### config.mk
export PLATFORM = ihp-sg13g2
export DESIGN_NAME = round_ctrl
export DESIGN_NICKNAME = d
export VERILOG_FILES = /design/src/rtl/round_ctrl.sv
export SDC_FILE = /design/constraint.sdc
export NUM_CORES = 1
export LEC_CHECK = 0
export ABC_AREA = 1
export BUFFER_PORTS_ARGS = -buffer_cell sg13g2_buf_2
export CORE_MARGIN = 22
export CORE_UTILIZATION = 55
export CTS_CLUSTER_DIAMETER = 60
export DETAILED_ROUTE_END_ITERATION = 16
export HOLD_SLACK_MARGIN = 0.08
export PLACE_DENSITY_LB_ADDON = 0.2
export RECOVER_POWER = 100
export SYNTH_ARGS = -nofsm -noshare
export SYNTH_HDL_FRONTEND = slang
export SYNTH_SLANG_ARGS = --single-unit
### constraint.sdc
create_clock -name clk -period 1.6 [get_ports clk]
set_input_delay 0.08 -clock clk [delete_from_list [all_inputs] [get_ports clk]]
set_output_delay 0.08 -clock clk [all_outputs]
set_load 0.01 [all_outputs]
### src/rtl/round_ctrl.sv
// round_ctrl: sequences one tug-of-war round. Holds the go light off for a
// pseudo-random delay, detects the first push (including jumped lights),
// reports it with a one-cycle winrnd, then waits for release + cool-down.
module round_ctrl #(
    parameter int          TICK_DIV  = 1000,
    parameter int          DLY_MIN   = 16,
    parameter int          DLY_RND_W = 6,
    parameter int          LIGHT_TO  = 255,
    parameter int          COOL      = 32,
    parameter logic [7:0]  LFSR_SEED = 8'hA5
) (
    input  logic       clk,
    input  logic       rst_n,
    input  logic       pbl,
    input  logic       pbr,
    input  logic       game_over,
    output logic       leds_on,
    output logic       winrnd,
    output logic       right,
    output logic       tie,
    output logic [2:0] state_dbg
);
    localparam int PW = (TICK_DIV > 1) ? $clog2(TICK_DIV) : 1;
    localparam int CW = 16;

    typedef enum logic [2:0] {
        S_WAIT    = 3'd0,
        S_LIT     = 3'd1,
        S_REPORT  = 3'd2,
        S_RELEASE = 3'd3,
        S_OVER    = 3'd4
    } state_t;

    state_t          state, next_state;
    logic [2:0]      l_sync, r_sync;   // [0]=s1, [1]=s2, [2]=s3 (edge flop)
    logic            rise_l, rise_r, rise_any;
    logic [PW-1:0]   pre_cnt;
    logic            tick;
    logic [7:0]      lfsr;
    logic [CW-1:0]   dly_cnt, to_cnt, cool_cnt, dly_load;
    logic            cap_leds;

    assign rise_l    = l_sync[1] & ~l_sync[2];
    assign rise_r    = r_sync[1] & ~r_sync[2];
    assign rise_any  = rise_l | rise_r;
    assign tick      = (pre_cnt == PW'(TICK_DIV - 1));
    assign dly_load  = CW'(DLY_MIN) + CW'(lfsr[DLY_RND_W-1:0]);
    assign state_dbg = state;

    // Button synchronisers plus the edge-detect flop
    always_ff @(posedge clk or negedge rst_n) begin
        if (!rst_n) begin
            l_sync <= '0;
            r_sync <= '0;
        end else begin
            l_sync <= {l_sync[1:0], pbl};
            r_sync <= {r_sync[1:0], pbr};
        end
    end

    // Free-running tick prescaler, independent of FSM state
    always_ff @(posedge clk or negedge rst_n) begin
        if (!rst_n)      pre_cnt <= '0;
        else if (tick)   pre_cnt <= '0;
        else             pre_cnt <= pre_cnt + 1'b1;
    end

    // Fibonacci LFSR x^8+x^6+x^5+x^4+1, steps every clock
    always_ff @(posedge clk or negedge rst_n) begin
        if (!rst_n) lfsr <= LFSR_SEED;
        else        lfsr <= {lfsr[6:0], lfsr[7] ^ lfsr[5] ^ lfsr[4] ^ lfsr[3]};
    end

    // State register
    always_ff @(posedge clk or negedge rst_n) begin
        if (!rst_n) state <= S_WAIT;
        else        state <= next_state;
    end

    // Next-state and light/pulse outputs
    always_comb begin
        next_state = state;
        leds_on    = 1'b0;
        winrnd     = 1'b0;
        case (state)
            S_WAIT: begin
                if (rise_any)                     next_state = S_REPORT;
                else if (tick && dly_cnt == CW'(1)) next_state = S_LIT;
            end
            S_LIT: begin
                leds_on = 1'b1;
                // A push in the same cycle as the timeout wins over the timeout
                if (rise_any || (tick && to_cnt == CW'(1))) next_state = S_REPORT;
            end
            S_REPORT: begin
                winrnd     = 1'b1;
                leds_on    = cap_leds;
                next_state = S_RELEASE;
            end
            S_RELEASE: begin
                if (!l_sync[1] && !r_sync[1] && tick && cool_cnt == CW'(1))
                    next_state = game_over ? S_OVER : S_WAIT;
            end
            S_OVER:  next_state = S_OVER;
            default: next_state = S_WAIT;
        endcase
    end

    // Round counters and the captured result qualifiers
    always_ff @(posedge clk or negedge rst_n) begin
        if (!rst_n) begin
            dly_cnt  <= CW'(DLY_MIN) + CW'(LFSR_SEED[DLY_RND_W-1:0]);
            to_cnt   <= '0;
            cool_cnt <= '0;
            cap_leds <= 1'b0;
            right    <= 1'b0;
            tie      <= 1'b0;
        end else begin
            case (state)
                S_WAIT: begin
                    if (rise_any) begin
                        cap_leds <= 1'b0;
                        right    <= rise_r & ~rise_l;
                        tie      <= rise_l & rise_r;
                    end else if (tick) begin
                        if (dly_cnt == CW'(1)) to_cnt  <= CW'(LIGHT_TO);
                        else                   dly_cnt <= dly_cnt - 1'b1;
                    end
                end
                S_LIT: begin
                    if (rise_any) begin
                        cap_leds <= 1'b1;
                        right    <= rise_r & ~rise_l;
                        tie      <= rise_l & rise_r;
                    end else if (tick) begin
                        if (to_cnt == CW'(1)) begin
                            cap_leds <= 1'b1;
                            right    <= 1'b0;
                            tie      <= 1'b1;
                        end else begin
                            to_cnt <= to_cnt - 1'b1;
                        end
                    end
                end
                S_REPORT: cool_cnt <= CW'(COOL);
                S_RELEASE: begin
                    // Holding either button keeps the cool-down reloaded
                    if (l_sync[1] || r_sync[1]) cool_cnt <= CW'(COOL);
                    else if (tick) begin
                        if (cool_cnt == CW'(1)) dly_cnt  <= dly_load;
                        else                    cool_cnt <= cool_cnt - 1'b1;
                    end
                end
                S_OVER: ;
                default: dly_cnt <= dly_load;
            endcase
        end
    end
endmodule

# ---- Yosys cells after proc, flatten, opt, wreduce, memory -nomap -nowiden
# Cells that the tools add are included.
dict set report word_totals {
  reg_bits 78
  input_bits 5
  out_inout_bits 7
  elab_cells 112
}
dict set report classes {
  n_addsub 5
  eq_ne 26
  muxes 40
  n_bitwise 12
  reduce_logical 18
}
# cell count
set ops {}
lappend ops {{16-bit two-way mux} 15}
lappend ops {{16-bit case mux with 2 select lines} 2}
lappend ops {{16-bit by 1-bit equality test with 1-bit output (second input constant)} 3}
lappend ops {{16-bit case mux with 3 select lines} 1}
lappend ops {{16-bit by 1-bit subtractor with 16-bit output (second input constant)} 3}
lappend ops {{2-bit inequality test (second input constant)} 13}
lappend ops {{3-bit two-way mux} 5}
lappend ops {{3-bit inequality test (second input constant)} 5}
lappend ops {{3-bit case mux with 5 select lines} 1}
lappend ops {{7-bit AND reduction} 2}
lappend ops {{1-bit two-way mux} 11}
lappend ops {{10-bit by 1-bit adder with 10-bit output (second input constant)} 1}
lappend ops {{10-bit equality test (second input constant)} 1}
lappend ops {{10-bit two-way mux} 1}
lappend ops {{1-bit case mux with 2 select lines} 4}
lappend ops {{5-bit by 6-bit adder with 7-bit output (first input constant)} 1}
lappend ops {{3-bit by 2-bit equality test with 1-bit output (second input constant)} 2}
lappend ops {{3-bit AND reduction} 2}
lappend ops {{1-bit logical AND} 5}
lappend ops {{1-bit AND} 4}
lappend ops {{1-bit inverter} 4}
lappend ops {{4-bit AND reduction} 1}
lappend ops {{2-bit nonzero test} 2}
lappend ops {{3-bit by 1-bit equality test with 1-bit output (second input constant)} 1}
lappend ops {{7 further kinds} 11}

# ---- Longest topological paths before layout
# Gate-level depths: netlist (run 1).
dict set report depth {
  word_depth 6
  mapped_depth 13
  mapped_depth_nobuf 12
}

# ---- Worst setup path before layout (run 1)
# Ideal clock, no wire load.
dict set report synth_timing {
  kind {register to register}
  start {register pre_cnt[0]}
  end {register to_cnt[5]}
  setup_ns 0.127
  arrival_time_ns 1.088
  required_ns 1.473
  setup_slack_ns 0.385
  path_stages_with_launch 13
  n_path_buf 2
  synth_period_minus_slack_ns 1.215
  path_cell_list {dfrbpq_1 nand3_1 nor2_2 nand2_1 nor3_2 nand2_1 nand2_1 nand2b_2 nor2_1 buf_4 buf_8 o21ai_1 o21ai_1}
}
dict set report synth_between {
  elab_chain_len 3
  elab_cells_between_ends 4
  cone_classes {3 x eq/ne; 1 x reduce/logical}
}
# item line
set synth_lines {}
lappend synth_lines {{start: declaration} 37} ;# logic [PW-1:0] pre_cnt;
lappend synth_lines {{start signal: assignment} 65} ;# else pre_cnt <= pre_cnt + 1'b1;
lappend synth_lines {{10-bit equality test *} 46} ;# assign tick = (pre_cnt == PW'(TICK_DIV - 1));
lappend synth_lines {{2-bit inequality test (no source line)} --}
lappend synth_lines {{7-bit AND reduction (no source line) *} --}
lappend synth_lines {{end signal: assignment} 126} ;# if (dly_cnt == CW'(1)) to_cnt <= CW'(LIGHT_TO);
lappend synth_lines {{end signal: assignment} 141} ;# to_cnt <= to_cnt - 1'b1;
lappend synth_lines {{end: declaration} 40} ;# logic [CW-1:0] dly_cnt, to_cnt, cool_cnt, dly_load;
# Mark *: on every way between the ends. The rest lies on a longest branch, timed or not.
# A chain may end at the register's enable or synchronous reset.

# ---- Worst setup path after layout (run 1)
dict set report layout_timing {
  start {register pre_cnt[0]}
  end {register dly_cnt[10]}
}
dict set report layout_between {
  elab_chain_len 3
  elab_cells_between_ends 4
  cone_classes {3 x eq/ne; 1 x reduce/logical}
}
# item line
set layout_lines {}
lappend layout_lines {{10-bit equality test *} 46}
lappend layout_lines {{2-bit inequality test (no source line)} --}
lappend layout_lines {{7-bit AND reduction (no source line) *} --}
lappend layout_lines {{end signal: assignment} 112} ;# dly_cnt <= CW'(DLY_MIN) + CW'(LFSR_SEED[DLY_RND_W-1:0]);
lappend layout_lines {{end signal: assignment} 127} ;# else dly_cnt <= dly_cnt - 1'b1;
lappend layout_lines {{end signal: assignment} 150} ;# if (cool_cnt == CW'(1)) dly_cnt <= dly_load;
lappend layout_lines {{end: declaration} 40}
# Marked as above.

==> results of run 1 <==
[cell usage after synthesis, drive strengths merged (2+ instances only)]
cell / number / share of area (%)
a21o: 4 / 0.68
nand3b: 2 / 0.34
nand4: 6 / 0.88
xor2: 2 / 0.39
dfrbpq: 78 / 51
inv: 82 / 6.1
o21ai: 70 / 8.5
nor2b: 7 / 0.85
nor2: 61 / 6.4
xnor2: 12 / 2.3
a21oi: 27 / 3.4
buf: 11 / 2.1
nor3: 17 / 2.5
nand2b: 14 / 1.9
nor4: 2 / 0.29
nand2: 98 / 9.8
nand3: 14 / 1.7
[sequential cells by signal, indices dropped and copies added (netlist names)]
signal and flops:
cap_leds 1, cool_cnt 16, dly_cnt 16, l_sync 3, lfsr 8, pre_cnt 10, r_sync 3, right 1
state_dbg 3, tie 1, to_cnt 16
[logic make-up (layout without fill, tap and decap cells)]
| group | Yosys count | in the layout |
|---|---|---|
| and+or+nand+nor | 224 | 224 |
| AOI/OAI and AO/OA | 102 | 102 |
| buffers and inverters | 93 | 158 |
| DFF | 78 | 78 |
| xor gates and xnor gates | 14 | 14 |
[per-layer routing]
| metal | wire, um | part of all wire [%] |
|---|---|---|
| Metal5 | 0 | 0 |
| Metal4 | 360 | 3.2 |
| Metal3 | 4670 | 42 |
| Metal2 | 6230 | 55 |
[stage by stage]
stage	utilization (%)	setup WS (ps)
after detailed placement	58.0	72.9
after floorplan	-	385
after CTS	61.6	54.0
after global routing	62.0	-10.3
final	62.0	118
after global placement	58.0	156
[layout make-up]
type	count	area share, %
inverter	82	5.55
sequential	78	46.8
timing repair buffer	57	5.86
multi-input combinational	340	36.9
clock inverter	2	0.133
clock buffer	17	4.80
[worst max-delay path, cell delays in order (launching register included)]
cell,delay [ps]
sg13g2_dfrbpq_1,220
sg13g2_nand3_1,180
sg13g2_nor2_2,110
sg13g2_nand4_1,150
sg13g2_o21ai_1,200
sg13g2_nand2b_2,90
sg13g2_nand2b_2,160
sg13g2_buf_2,130
sg13g2_o21ai_1,110
[layout by cell type, fill, tap and decap left out, types with 5 or more instances in the layout]
master | netlist | final
sg13g2_nand2_1 | 93 | 93
sg13g2_inv_1 | 80 | 82
sg13g2_dfrbpq_1 | 78 | 78
sg13g2_o21ai_1 | 70 | 70
sg13g2_nor2_1 | 52 | 53
sg13g2_buf_1 | 3 | 43
sg13g2_a21oi_1 | 26 | 26
sg13g2_buf_8 | 3 | 16
sg13g2_nand3_1 | 14 | 14
sg13g2_nor3_1 | 13 | 13
sg13g2_xnor2_1 | 12 | 12
sg13g2_nand2b_1 | 11 | 11
sg13g2_nor2_2 | 9 | 8
sg13g2_buf_2 | 2 | 8
sg13g2_nor2b_1 | 7 | 7
sg13g2_nand4_1 | 6 | 6
sg13g2_nand2_2 | 5 | 5
[repair_timing]
item	CTS	global route
setup buffers	0	8
resized for setup	0	6
hold buffers	4	0
endpoints found under the setup margin	0	20
hold endpoints to repair	5	0
[power breakdown]
group / switching (mW) / internal [mW] / total, mW
Combinational: 1.10 / 0.638 / 1.74
Clock: 0.488 / 0.756 / 1.24
Sequential: 0.188 / 3.14 / 3.33
[worst paths after layout]
path,to,slack (ps),cells past startpoint
max,dly_cnt[10],120,8
min,l_sync[1],190,0
max reg2reg,dly_cnt[10],120,8
min reg2reg,l_sync[1],190,0
max in group asynchronous,cool_cnt[1],720,4
min in group asynchronous,lfsr[3],350,2
==> impl_summary.md, run 1 <==
Run status
The flow ran to the end, but the final reports show violations. The final reports fail on max-fanout violations.

Clocking
The H-tree was split into 4 levels. The maximum clock insertion buffer count is 2. TritonCTS built the clock tree. The CTS sink count is 78. After clock tree synthesis, the clock-pin slew on the worst setup and hold paths is 30 ps.

The clock latency at the later pin of the worst-skew pair is 330 ps. The number of buffers created by CTS is 17. The buffer type at the clock tree root is sg13g2_buf_4.

Global route
The global routing usage on Metal2 is 16.6%. The global-route total usage across every layer is 6.30%. The most utilized layer in the global route result is Metal2.

The via count of the first global-routing pass is 3352. The Metal3 track demand over resource is 9.42%. The first global-routing pass estimated 19000 um of wire. The initial antenna violation count came to 0. The pin count of the biggest net entering global routing is 17. The Metal4 capacity usage during global routing is 0.0354%. Summed over all layers, the global routing overflow is 0.

Cells and area
The final layout net count is 581. The share of post-route cells with drive strength above 1 is 8.68%. Once layout is done, the placed cells without fillers occupy 0.00817 mm^2. The antenna diode count is 0. In the final layout, flip-flops and latches occupy 0.00382 mm^2. From synthesis to final layout, the design area changed by 9.72%. The post-layout instance count excluding filler cells is 576. The filler cells instantiated in the layout total 707. The area of combinational cells with multiple inputs is 0.00301 mm^2.

STA
The final setup violation count is 0. The worst slew slack as a fraction of its limit is 91.1%. The time the final worst path needs with I/O delays and setup is 1480 ps.

After layout, the worst path uses 92.6% of the clock period. Based on the critical path, the design can be clocked at up to 0.675 GHz. On the final layout, the worst clock skew is 3.68 ps.

The final-layout setup total negative slack is 0 ps. The worst slack on hold paths is 193 ps. The final max-slew violation count is 0. The number of max-fanout violations in the final report is 1. The final hold violation count is 0. The slew at the pin closest to its max-slew limit is 223 ps.

Yosys
For this run, the number of Yosys warnings is 1. The post-synthesis sequential area ratio is 51.3%. The net count of the mapped netlist is 516. The gate count after technology mapping is 511. Summing the areas of all xor and xnor instances in the mapped netlist gives 2.73% of the synthesized area. The total standard cell area after synthesis is 0.00744 mm^2.

After synthesis, the share of cell area in mux cells is 0%. The area share of and/or/nand/nor cells after synthesis is 25.1%. After synthesis, the netlist uses 31 different library cells. The most used flip-flop cell after synthesis is sg13g2_dfrbpq_1. The combinational family with the most area after synthesis is simple AND/OR/NAND/NOR gates. The post-synthesis compound-gate area fraction is 12.7%. Averaged over all synthesized cells, the footprint is 14.6 um^2.

The flop and latch count out of synthesis is 78.

Place
In this run, placement finished with an instance count of 545. Once placement finished, the instance area stood at 0.00764 mm^2. Input and output buffers added on the ports amount to 11.

Routability-driven placement finished with a final weighted congestion of 0.472. Once detailed placement completed, the half-perimeter wirelength came to 8370 um.

Floorplan
The horizontal extent of the die is 160 um. The full die area is 0.0257 mm^2. From bottom edge to top edge, the die measures 160 um. The floorplan step defined a core boundary enclosing 0.0132 mm^2.

For this configuration, the core starts out at a cell density of 56.5%. During I/O placement, the number of pins put on the boundary was 12. The count of standard-cell rows is 30. The flow inserted 0 tap cells.

Routing
After detailed routing, the average wire length per cell comes to 19.6 um. For this block, the via count after detailed routing is 3364. The detailed router finished its first iteration with 178 violations.

In the routed layout, each cell is associated on average with a via count of 5.84. The count of nets left with antenna violations once routing finished came out at 0. For this block, the routed nets add up to 11300 um of wire.

The final routed DRC violation total is 0. The pre-antenna-repair detailed-routing pass consisted of 4 iterations.

Setup path
Along the worst path, the maximum fanout reaches 7. The origin of the worst setup path is pre_cnt[0]. The type of the worst setup path is register to register. The launching point of the worst reg2reg path is pre_cnt[0]. Data on the critical path is required at its endpoint by 1800 ps.

The critical path data arrival time is 1680 ps. The sort of element at the end of the critical path is a register. STA classifies the critical path startpoint as a register.

Hold path
The path class of the tightest hold or removal check is register to register. The start point of the worst min-delay path is l_sync[0].

Run
Across the run, the number of max-cap violations was 0.

Power and ir drop
The static power due to leakage is 351 nW. Power spread over the standard cell area amounts to 773 mW/mm^2. The maximum ir drop on the vdd rail is 0.0135 V. Overall power consumption after layout is estimated at 6.31 mW.
Note: power is estimated with default switching activity, not from simulation.
==> inputs of run 2 (changes only) <==
--- a/config.mk
+++ b/config.mk
@@ -14,6 +14,7 @@
 export HOLD_SLACK_MARGIN = 0.08
 export PLACE_DENSITY_LB_ADDON = 0.2
 export RECOVER_POWER = 100
+export REMOVE_ABC_BUFFERS = 1
 export SYNTH_ARGS = -nofsm -noshare
 export SYNTH_HDL_FRONTEND = slang
 export SYNTH_SLANG_ARGS = --single-unit
==> run 2 against run 1 <==
Clock power barely moved; power is 1.0% higher; sequential share of layout area decreased by 0.21 points; the run still ends with max-fanout violations unresolved; register-to-register slack hardly changed; highest routed layer unchanged; die area unchanged; first-iteration DRC count shrank 16%; sequential cell count stayed put; utilization increased by 0.30 points; clock-buffer cell count did not move; routed wire length decreased by 0.54%; cell count is 0.52% higher; maximum frequency decreased by 0.67%.
==> impl_summary.md, run 2 (same netlist as run 1, synthesis figures left out) <==
Run status
Run status: finished, violations left (unchanged). Failing checks: max-fanout violations (unchanged).

Power and ir drop
The final total power is 6.38 mW (was 6.31 mW). The cell area power density is 777 mW/mm^2 (was 773 mW/mm^2). The clock network power share was 19.6% (was 19.7%). The static power due to leakage is 349 nW (was 351 nW). The maximum ir drop on the vdd rail is 0.0100 V (was 0.0135 V).

The cell-internal power is 4.58 mW (was 4.53 mW). The sequential fraction of design power is 52.2% (was 52.7%). The switching fraction of total power is 28.2% (about the same). The proportion of power drawn by combinational gates came to 28.2% (was 27.6%). The switching power is 1.80 mW (was 1.78 mW).

Floorplan
The core region area was 0.0132 mm^2 (unchanged). The horizontal extent of the die is 160 um (unchanged). The number of top-level pins is 12 (unchanged). The full die area is 0.0257 mm^2 (unchanged). The initial core utilization came to 56.5% (unchanged). The count of standard-cell rows came to 30 (unchanged). The die height is 160 um (unchanged). The count of inserted tapcells is 0 (unchanged).

Routing
The number of vias per cell after detailed routing came to 5.83 (was 5.84). The number of design-rule violations left by the first detailed-router iteration is 149 (was 178). The number of optimization iterations in the first detailed-route pass is 4 (unchanged). The wire length per cell is 19.3 um (was 19.6 um). The final routed DRC violation total came to 0 (unchanged).

The number of routed nets with antenna violations was 0 (unchanged). The total vias in the final route is 3374 (was 3364). The final wirelength is 11200 um (was 11300 um).

Setup path
The type of the worst setup path is register to register (unchanged). The register-to-register path setup slack is 110 ps (was 120 ps). The launching point of the worst reg2reg path is pre_cnt[1] (was pre_cnt[0]). The element type at the critical path start was a register (unchanged). The master of the slowest instance on the critical path is sg13g2_dfrbpq_1 (unchanged).

The endpoint of the worst-slack reg-to-reg timing path is dly_cnt[4] (was dly_cnt[10]). The critical path data arrival time is 1700 ps (was 1680 ps). The gate family responsible for the most delay along the worst path is simple AND/OR/NAND/NOR gates (unchanged). The required time of the critical path is 1800 ps (about the same). The worst-path maximum fanout was 6 (was 7). Critical path, cell by cell: nand3_1 -> nor2_2 -> nand4_1 -> o21ai_1 -> nand2b_2 -> nand2b_2 -> buf_1 -> buf_1 -> o21ai_1 (was nand3_1 -> nor2_2 -> nand4_1 -> o21ai_1 -> nand2b_2 -> nand2b_2 -> buf_2 -> o21ai_1). The cell count of the worst reg-to-reg path is 9 (was 8). The critical path buffer and inverter count is 2 (was 1). The critical path's largest stage delay is 210 ps (was 220 ps). The sort of element at the end of the critical path was a register (unchanged).

Cells and area
The most common library cell in the layout ignoring fill and taps is sg13g2_nand2_1 (unchanged). Largest registers: cool_cnt x16, dly_cnt x16, to_cnt x16 (unchanged). The number of filler instances in the final layout is 691 (was 707).

The share of post-route cells with drive strength above 1 was 8.81% (was 8.68%). Top library cells by usage in the layout, fill and taps aside: 93 x sg13g2_nand2_1, 82 x sg13g2_inv_1, 77 x sg13g2_dfrbpq_1 (was 93 x sg13g2_nand2_1, 82 x sg13g2_inv_1, 78 x sg13g2_dfrbpq_1). The antenna diode count came to 0 (unchanged). The post-layout instance count excluding filler cells is 579 (was 576). The area of combinational cells with multiple inputs is 0.00302 mm^2 (was 0.00301 mm^2).

The footprint of the flip-flops and latches is 0.00382 mm^2 (about the same). The area growth from synthesis to layout was 10.3% (was 9.72%). The final layout net count was 584 (was 581).

Place
The final RePlAce weighted congestion was 0.486 (was 0.472). The post-place setup slack came to -2.21 ps (was 72.9 ps). The placed cell count is 542 (was 545). The port buffer count is 11 (unchanged). The HPWL after detailed placement is 8470 um (was 8370 um).

STA
The worst slack on hold paths is 193 ps (about the same). The fmax is 0.670 GHz (was 0.675 GHz). The setup skew after layout was 3.50 ps (was 3.68 ps).

The time the final worst path needs with I/O delays and setup is 1490 ps (was 1480 ps). The final max-slew violation count is 0 (unchanged). The number of max-fanout violations in the final report is 1 (unchanged).

The slew at the pin closest to its max-slew limit is 236 ps (was 223 ps). The worst slew slack as a fraction of its limit is 90.6% (was 91.1%). The period utilization was 93.3% (was 92.6%).

The final-layout setup total negative slack came to 0 ps (unchanged). The post-layout worst setup margin came to 108 ps (was 118 ps). The final hold violation count came to 0 (unchanged). The final setup violation count is 0 (unchanged).

Global route
The pin count of the biggest net entering global routing is 17 (unchanged). The first-pass GRT wire length is 19500 um (was 19000 um). The initial antenna violation count is 0 (unchanged). The global-route total usage across every layer is 6.34% (was 6.30%).

The overall overflow remaining after global route is 0 (unchanged). The via count of the first global-routing pass is 3467 (was 3352).

Clocking
The clock latency at the later pin of the worst-skew pair is 330 ps (about the same). The CTS sink count was 78 (unchanged). The maximum clock insertion buffer count is 2 (unchanged). The number of buffers created by CTS is 17 (unchanged).

The H-tree depth reported by CTS was 4 (unchanged). The buffer type at the clock tree root is sg13g2_buf_4 (unchanged). The clock-pin slew reported for the worst setup and hold paths after clock tree synthesis is 30 ps (about the same).

The clock tree from TritonCTS is built (unchanged).

Hold path
The endpoint of the worst hold-timing path is l_sync[1] (unchanged). The start point of the worst min-delay path is l_sync[0] (unchanged). The hold path depth was 0 (unchanged).

The classification of the worst-slack hold path is register to register (unchanged).

Run
The count of max-cap constraint violations is 0 (unchanged).
==> run 2: cell count changes in the layout (fill, tap and decap cells not counted), sizes merged <==
cell	before	now
buf	70	73
==> run 2: how the worst max path moves through the flow <==
stage                           from    endpoint  slack (ps)  depth (start not counted)
after floorplan           pre_cnt[0]  to_cnt[13]         -70                         10
after global placement    pre_cnt[0]  dly_cnt[1]         100                          8
after detailed placement  pre_cnt[0]  dly_cnt[7]          -2                          9
after CTS                 pre_cnt[0]  dly_cnt[6]          40                          8
after global routing      pre_cnt[1]  dly_cnt[4]         -30                          9
final                     pre_cnt[1]  dly_cnt[4]         110                          9
==> run 2: repair_timing <==
| action | 4_1_cts | 5_1_grt |
|---|---|---|
| hold endpoints to repair | 8 | 0 |
| hold buffers | 4 | 0 |
| setup endpoints to repair | 1 | 35 |
| pin swaps | 1 | 5 |
| gates resized for setup | 0 | 9 |
| gates cloned | 0 | 0 |
| setup buffers | 1 | 13 |
==> run 2: area by class of cell <==
class	count	area share [%]
multi-input cells	340	36.7
inverters	82	5.53
repair buffers	60	6.26
clock buffers	17	4.77
clock inverters	2	0.133
flip-flops and latches	78	46.6
==> run 2: per-stage QoR <==
step	utilization [%]	cell area, um^2
finish	62.3	8210
global placement	57.8	7620
CTS	61.4	8090
global route	62.3	8210
detailed placement	57.8	7620
floorplan	-	7290
==> run 2: power groups by stage <==
stage               logic, mW  clock network [mW]  registers [mW]
CTS                      1.68                1.28            3.33
finish                   1.80                1.25            3.33
global placement         1.61                   0            3.34
detailed placement       1.65                   0            3.36
global route             2.04                1.35            3.36
floorplan                1.17                   0            3.31
==> run 2: routing by layer <==
metal / global-route usage (%) / wire, um / vias up
Metal3: 9.66 / 4800 / 63
Metal5: 0 / 0 / -
Metal1: - / - / 1819
Metal4: 0.142 / 307 / 0
Metal2: 16.4 / 6100 / 1492
==> inputs of run 3 (changes only) <==
--- a/config.mk
+++ b/config.mk
@@ -5,7 +5,6 @@
 export SDC_FILE = /design/constraint.sdc
 export NUM_CORES = 1
 export LEC_CHECK = 0
-export ABC_AREA = 1
 export BUFFER_PORTS_ARGS = -buffer_cell sg13g2_buf_2
 export CORE_MARGIN = 22
 export CORE_UTILIZATION = 55
==> constraint.sdc (replaced) <==
create_clock -name clk -period 1.5 [get_ports clk]
set_input_delay 0.075 -clock clk [delete_from_list [all_inputs] [get_ports clk]]
set_output_delay 0.075 -clock clk [all_outputs]
set_load 0.01 [all_outputs]
==> run 3 against run 2 <==
The run ends with max-fanout violations, negative setup slack unresolved; utilization grew 5.8 points; sequential power fell by 17%; synthesized cell count is 21% lower; via count is 5.6% lower; clock skew barely moved; setup slack worse by 130 ps; sequential share of layout area fell by 0.60 points; clock-buffer cell count unchanged; power is 35% lower; global-route usage is 0.19 points higher; critical endpoint is now dly_cnt[10]; highest routed layer unchanged.
==> impl_summary.md, run 3 <==
Floorplan
The full die area is 0.0243 mm^2 (was 0.0257 mm^2). The number of top-level pins is 12 (unchanged). The core region area is 0.0122 mm^2 (was 0.0132 mm^2).

The die height is 156 um (was 160 um). The count of standard-cell rows is 29 (was 30). The count of inserted tapcells came to 0 (unchanged). The initial core utilization is 56.3% (was 56.5%). The horizontal extent of the die is 156 um (was 160 um).

Place
The final RePlAce weighted congestion is 0.491 (was 0.486). The port buffer count is 11 (unchanged). The HPWL after detailed placement is 8420 um (was 8470 um). The post-placement cell area was 0.00759 mm^2 (was 0.00762 mm^2).

Yosys
The average size of a mapped cell is 17.0 um^2 (was 14.6 um^2). The gate count after technology mapping came to 404 (was 511). Most common library cells after synthesis: 78 x sg13g2_dfrbpq_1, 55 x sg13g2_o21ai_1, 35 x sg13g2_nor2_1, 27 x sg13g2_nand2_1, 23 x sg13g2_nor3_1 (was 93 x sg13g2_nand2_1, 80 x sg13g2_inv_1, 78 x sg13g2_dfrbpq_1, 70 x sg13g2_o21ai_1, 52 x sg13g2_nor2_1).

The post-synthesis sequential area ratio is 55.6% (was 51.3%). The largest area contributor in the synthesized netlist is sg13g2_dfrbpq_1 (unchanged). The number of warnings printed during yosys synthesis is 1 (unchanged).

Top cells by area in the synthesized netlist: sg13g2_dfrbpq_1 56%, sg13g2_o21ai_1 7.3%, sg13g2_nor2_1 3.7%, sg13g2_nor3_1 3.0%, sg13g2_nand2_1 2.9% (was sg13g2_dfrbpq_1 51%, sg13g2_nand2_1 9.1%, sg13g2_o21ai_1 8.5%, sg13g2_inv_1 5.8%, sg13g2_nor2_1 5.1%). The most instantiated library cell after synthesis is sg13g2_dfrbpq_1 (was sg13g2_nand2_1). The share of the synthesized area in the top cell type is 55.6% (was 51.3%). The flop and latch count out of synthesis is 78 (unchanged). The number of distinct library cells after synthesis was 28 (was 31). The prevailing post-synth register cell is sg13g2_dfrbpq_1 (unchanged).

The total standard cell area after synthesis was 0.00687 mm^2 (was 0.00744 mm^2).

Global route
The pin count of the biggest net entering global routing is 17 (unchanged). The initial antenna violation count came to 0 (unchanged). The global-route total usage across every layer is 6.53% (was 6.34%).

The via count of the first global-routing pass is 3227 (was 3467). The first-pass GRT wire length is 18300 um (was 19500 um). The overall overflow remaining after global route came to 0 (unchanged).

Cells and area
The most common library cell in the layout ignoring fill and taps is sg13g2_buf_1 (was sg13g2_nand2_1). The final layout net count was 538 (was 584). Top library cells by usage in the layout, fill and taps aside: 101 x sg13g2_buf_1, 77 x sg13g2_dfrbpq_1, 55 x sg13g2_o21ai_1 (was 93 x sg13g2_nand2_1, 82 x sg13g2_inv_1, 77 x sg13g2_dfrbpq_1). Largest registers: cool_cnt x16, dly_cnt x16, to_cnt x16 (unchanged). The share of post-route cells with drive strength above 1 was 10.7% (was 8.81%).

The post-route cell area came to 0.00832 mm^2 (was 0.00821 mm^2). The final core utilization is 68.1% (was 62.3%). The area growth from synthesis to layout is 21.0% (was 10.3%). The antenna diode count was 0 (unchanged).

Routing
The final wirelength is 11200 um (about the same). The number of optimization iterations in the first detailed-route pass is 4 (unchanged). The final routed DRC violation total is 0 (unchanged). The total vias in the final route is 3186 (was 3374). The number of routed nets with antenna violations is 0 (unchanged). The wire length per cell is 21.1 um (was 19.3 um). The number of design-rule violations left by the first detailed-router iteration is 154 (was 149). The number of vias per cell after detailed routing is 5.98 (was 5.83).

STA
Setup repair after global routing could not meet its margin everywhere. The number of max-fanout violations in the final report was 1 (unchanged). The final max-slew violation count is 0 (unchanged). The worst slew slack as a fraction of its limit is 84.6% (was 90.6%). The time the final worst path needs with I/O delays and setup is 1520 ps (was 1490 ps). The fmax is 0.656 GHz (was 0.670 GHz).

The post-layout worst setup margin is -23.8 ps (was 108 ps). The final-layout setup total negative slack is -87.4 ps (was 0 ps). The setup skew after layout is 3.10 ps (was 3.50 ps). The period utilization was 102% (was 93.3%). The worst slack on hold paths is 192 ps (was 193 ps). The final hold violation count is 0 (unchanged). The final setup violation count is 6 (was 0).

The slew at the pin closest to its max-slew limit came to 385 ps (was 236 ps).

Setup path
The sort of element at the end of the critical path was a register (unchanged). The cell count of the worst reg-to-reg path is 10 (was 9). The critical path data arrival time is 1730 ps (was 1700 ps). The master of the slowest instance on the critical path was sg13g2_dfrbpq_1 (unchanged). The required time of the critical path is 1700 ps (was 1800 ps). The critical path's largest stage delay came to 190 ps (was 210 ps). The element type at the critical path start is a register (unchanged). The endpoint of the worst-slack reg-to-reg timing path is dly_cnt[10] (was dly_cnt[4]). The worst-path maximum fanout is 5 (was 6). The origin of the worst setup path is pre_cnt[6] (was pre_cnt[1]). The gate family responsible for the most delay along the worst path is simple AND/OR/NAND/NOR gates (unchanged). The capture point of the critical path is dly_cnt[10] (was dly_cnt[4]).

The type of the worst setup path is register to register (unchanged). The launching point of the worst reg2reg path is pre_cnt[6] (was pre_cnt[1]). The logic depth of the worst path, buffers included is 10 (was 9). The register-to-register path setup slack is -20 ps (was 110 ps). The critical path buffer and inverter count is 3 (was 2). Critical path, cell by cell: nand4_1 -> nor4_1 -> buf_2 -> nand2_1 -> o21ai_1 -> buf_2 -> buf_8 -> o21ai_1 -> xor2_1 -> nor2_1 (was nand3_1 -> nor2_2 -> nand4_1 -> o21ai_1 -> nand2b_2 -> nand2b_2 -> buf_1 -> buf_1 -> o21ai_1).

Run status
Failing checks: max-fanout violations, negative setup slack (was max-fanout violations). Run status: finished, violations left (unchanged).

Run
The count of max-cap constraint violations is 0 (unchanged).

Clocking
The clock-pin slew reported for the worst setup and hold paths after clock tree synthesis is 30 ps (about the same). The maximum clock insertion buffer count is 2 (unchanged). The clock tree from TritonCTS is built (unchanged). The clock latency at the later pin of the worst-skew pair came to 330 ps (about the same). The number of buffers created by CTS is 17 (unchanged). The CTS sink count is 78 (unchanged).

The H-tree depth reported by CTS is 4 (unchanged). The buffer type at the clock tree root is sg13g2_buf_4 (unchanged).

Power and ir drop
The final total power came to 4.15 mW (was 6.38 mW). The maximum ir drop on the vdd rail is 0.00622 V (was 0.0100 V). The static power due to leakage came to 295 nW (was 349 nW). The cell area power density is 499 mW/mm^2 (was 777 mW/mm^2).

Hold path
The classification of the worst-slack hold path is register to register (unchanged).
==> run 3: cell types whose count changed in the layout (fill, tap and decap cells not counted), moves of 7 or more <==
| cell | change |
|---|---|
| sg13g2_nand2_1 | -70 |
| sg13g2_inv_1 | -58 |
| sg13g2_buf_1 | +54 |
| sg13g2_nor2_1 | -19 |
| sg13g2_o21ai_1 | -15 |
| sg13g2_a21oi_1 | -10 |
| sg13g2_or2_1 | +9 |
| sg13g2_xor2_1 | +9 |
| sg13g2_a21o_1 | +8 |
| sg13g2_buf_2 | +8 |
| sg13g2_and2_1 | +7 |
==> run 3: layout make-up <==
class / instances / area (um^2)
Fill cell: 584 / 3890
Timing Repair Buffer: 124 / 1030
Inverter: 22 / 120
Clock buffer: 17 / 392
Clock inverter: 2 / 10.9
Sequential cell: 78 / 3820
Multi-Input combinational cell: 290 / 2940
==> run 3: what timing repair did <==
action,in CTS,in global routing
pin swaps,2,18
resized for setup,4,25
hold buffers,4,0
setup buffers,2,15
setup endpoints to repair,4,42
hold endpoints to repair,4,0
==> run 3: routing by layer <==
| layer | global-route usage (%) | wire length [um] | share of wire, % |
|---|---|---|---|
| Metal4 | 0 | 280 | 2.5 |
| Metal2 | 17.0 | 6250 | 56 |
| Metal5 | 0 | 0 | 0 |
| Metal3 | 9.96 | 4690 | 42 |
==> run 3: report_power, final <==
group	internal, mW	switching [mW]	total [mW]
registers	2.78	0.00208	2.78
logic	0.0160	0.0313	0.0473
clock network	0.806	0.518	1.32
==> run 3: worst min-delay path by stage <==
stage                          from   endpoint  cells past startpoint
after floorplan                 pbl  l_sync[0]                      0
after global placement          pbr  r_sync[0]                      1
after detailed placement        pbl  l_sync[0]                      1
after CTS                       pbl  l_sync[0]                      2
after global routing            pbl  l_sync[0]                      2
final                     r_sync[0]  r_sync[1]                      0
==> run 3: metrics by stage <==
step,setup slack (ps),instances
4_1_cts,0.913,518
3_3_place_gp,27.3,493
3_5_place_dp,-43.6,493
6_report,-23.8,533
5_1_grt,-175,533
2_1_floorplan,-561,390
==> run 3: logic make-up (layout without fill, tap and decap cells) <==
group,Yosys count,after routing,synth area share (%)
multiplexers,2,2,0.528
XOR/XNOR,23,23,4.86
buffers and inverters,36,165,3.30
AO/OA/AOI/OAI,91,91,12.9
AND/OR/NAND/NOR,174,174,22.8
flip-flops,78,78,55.6
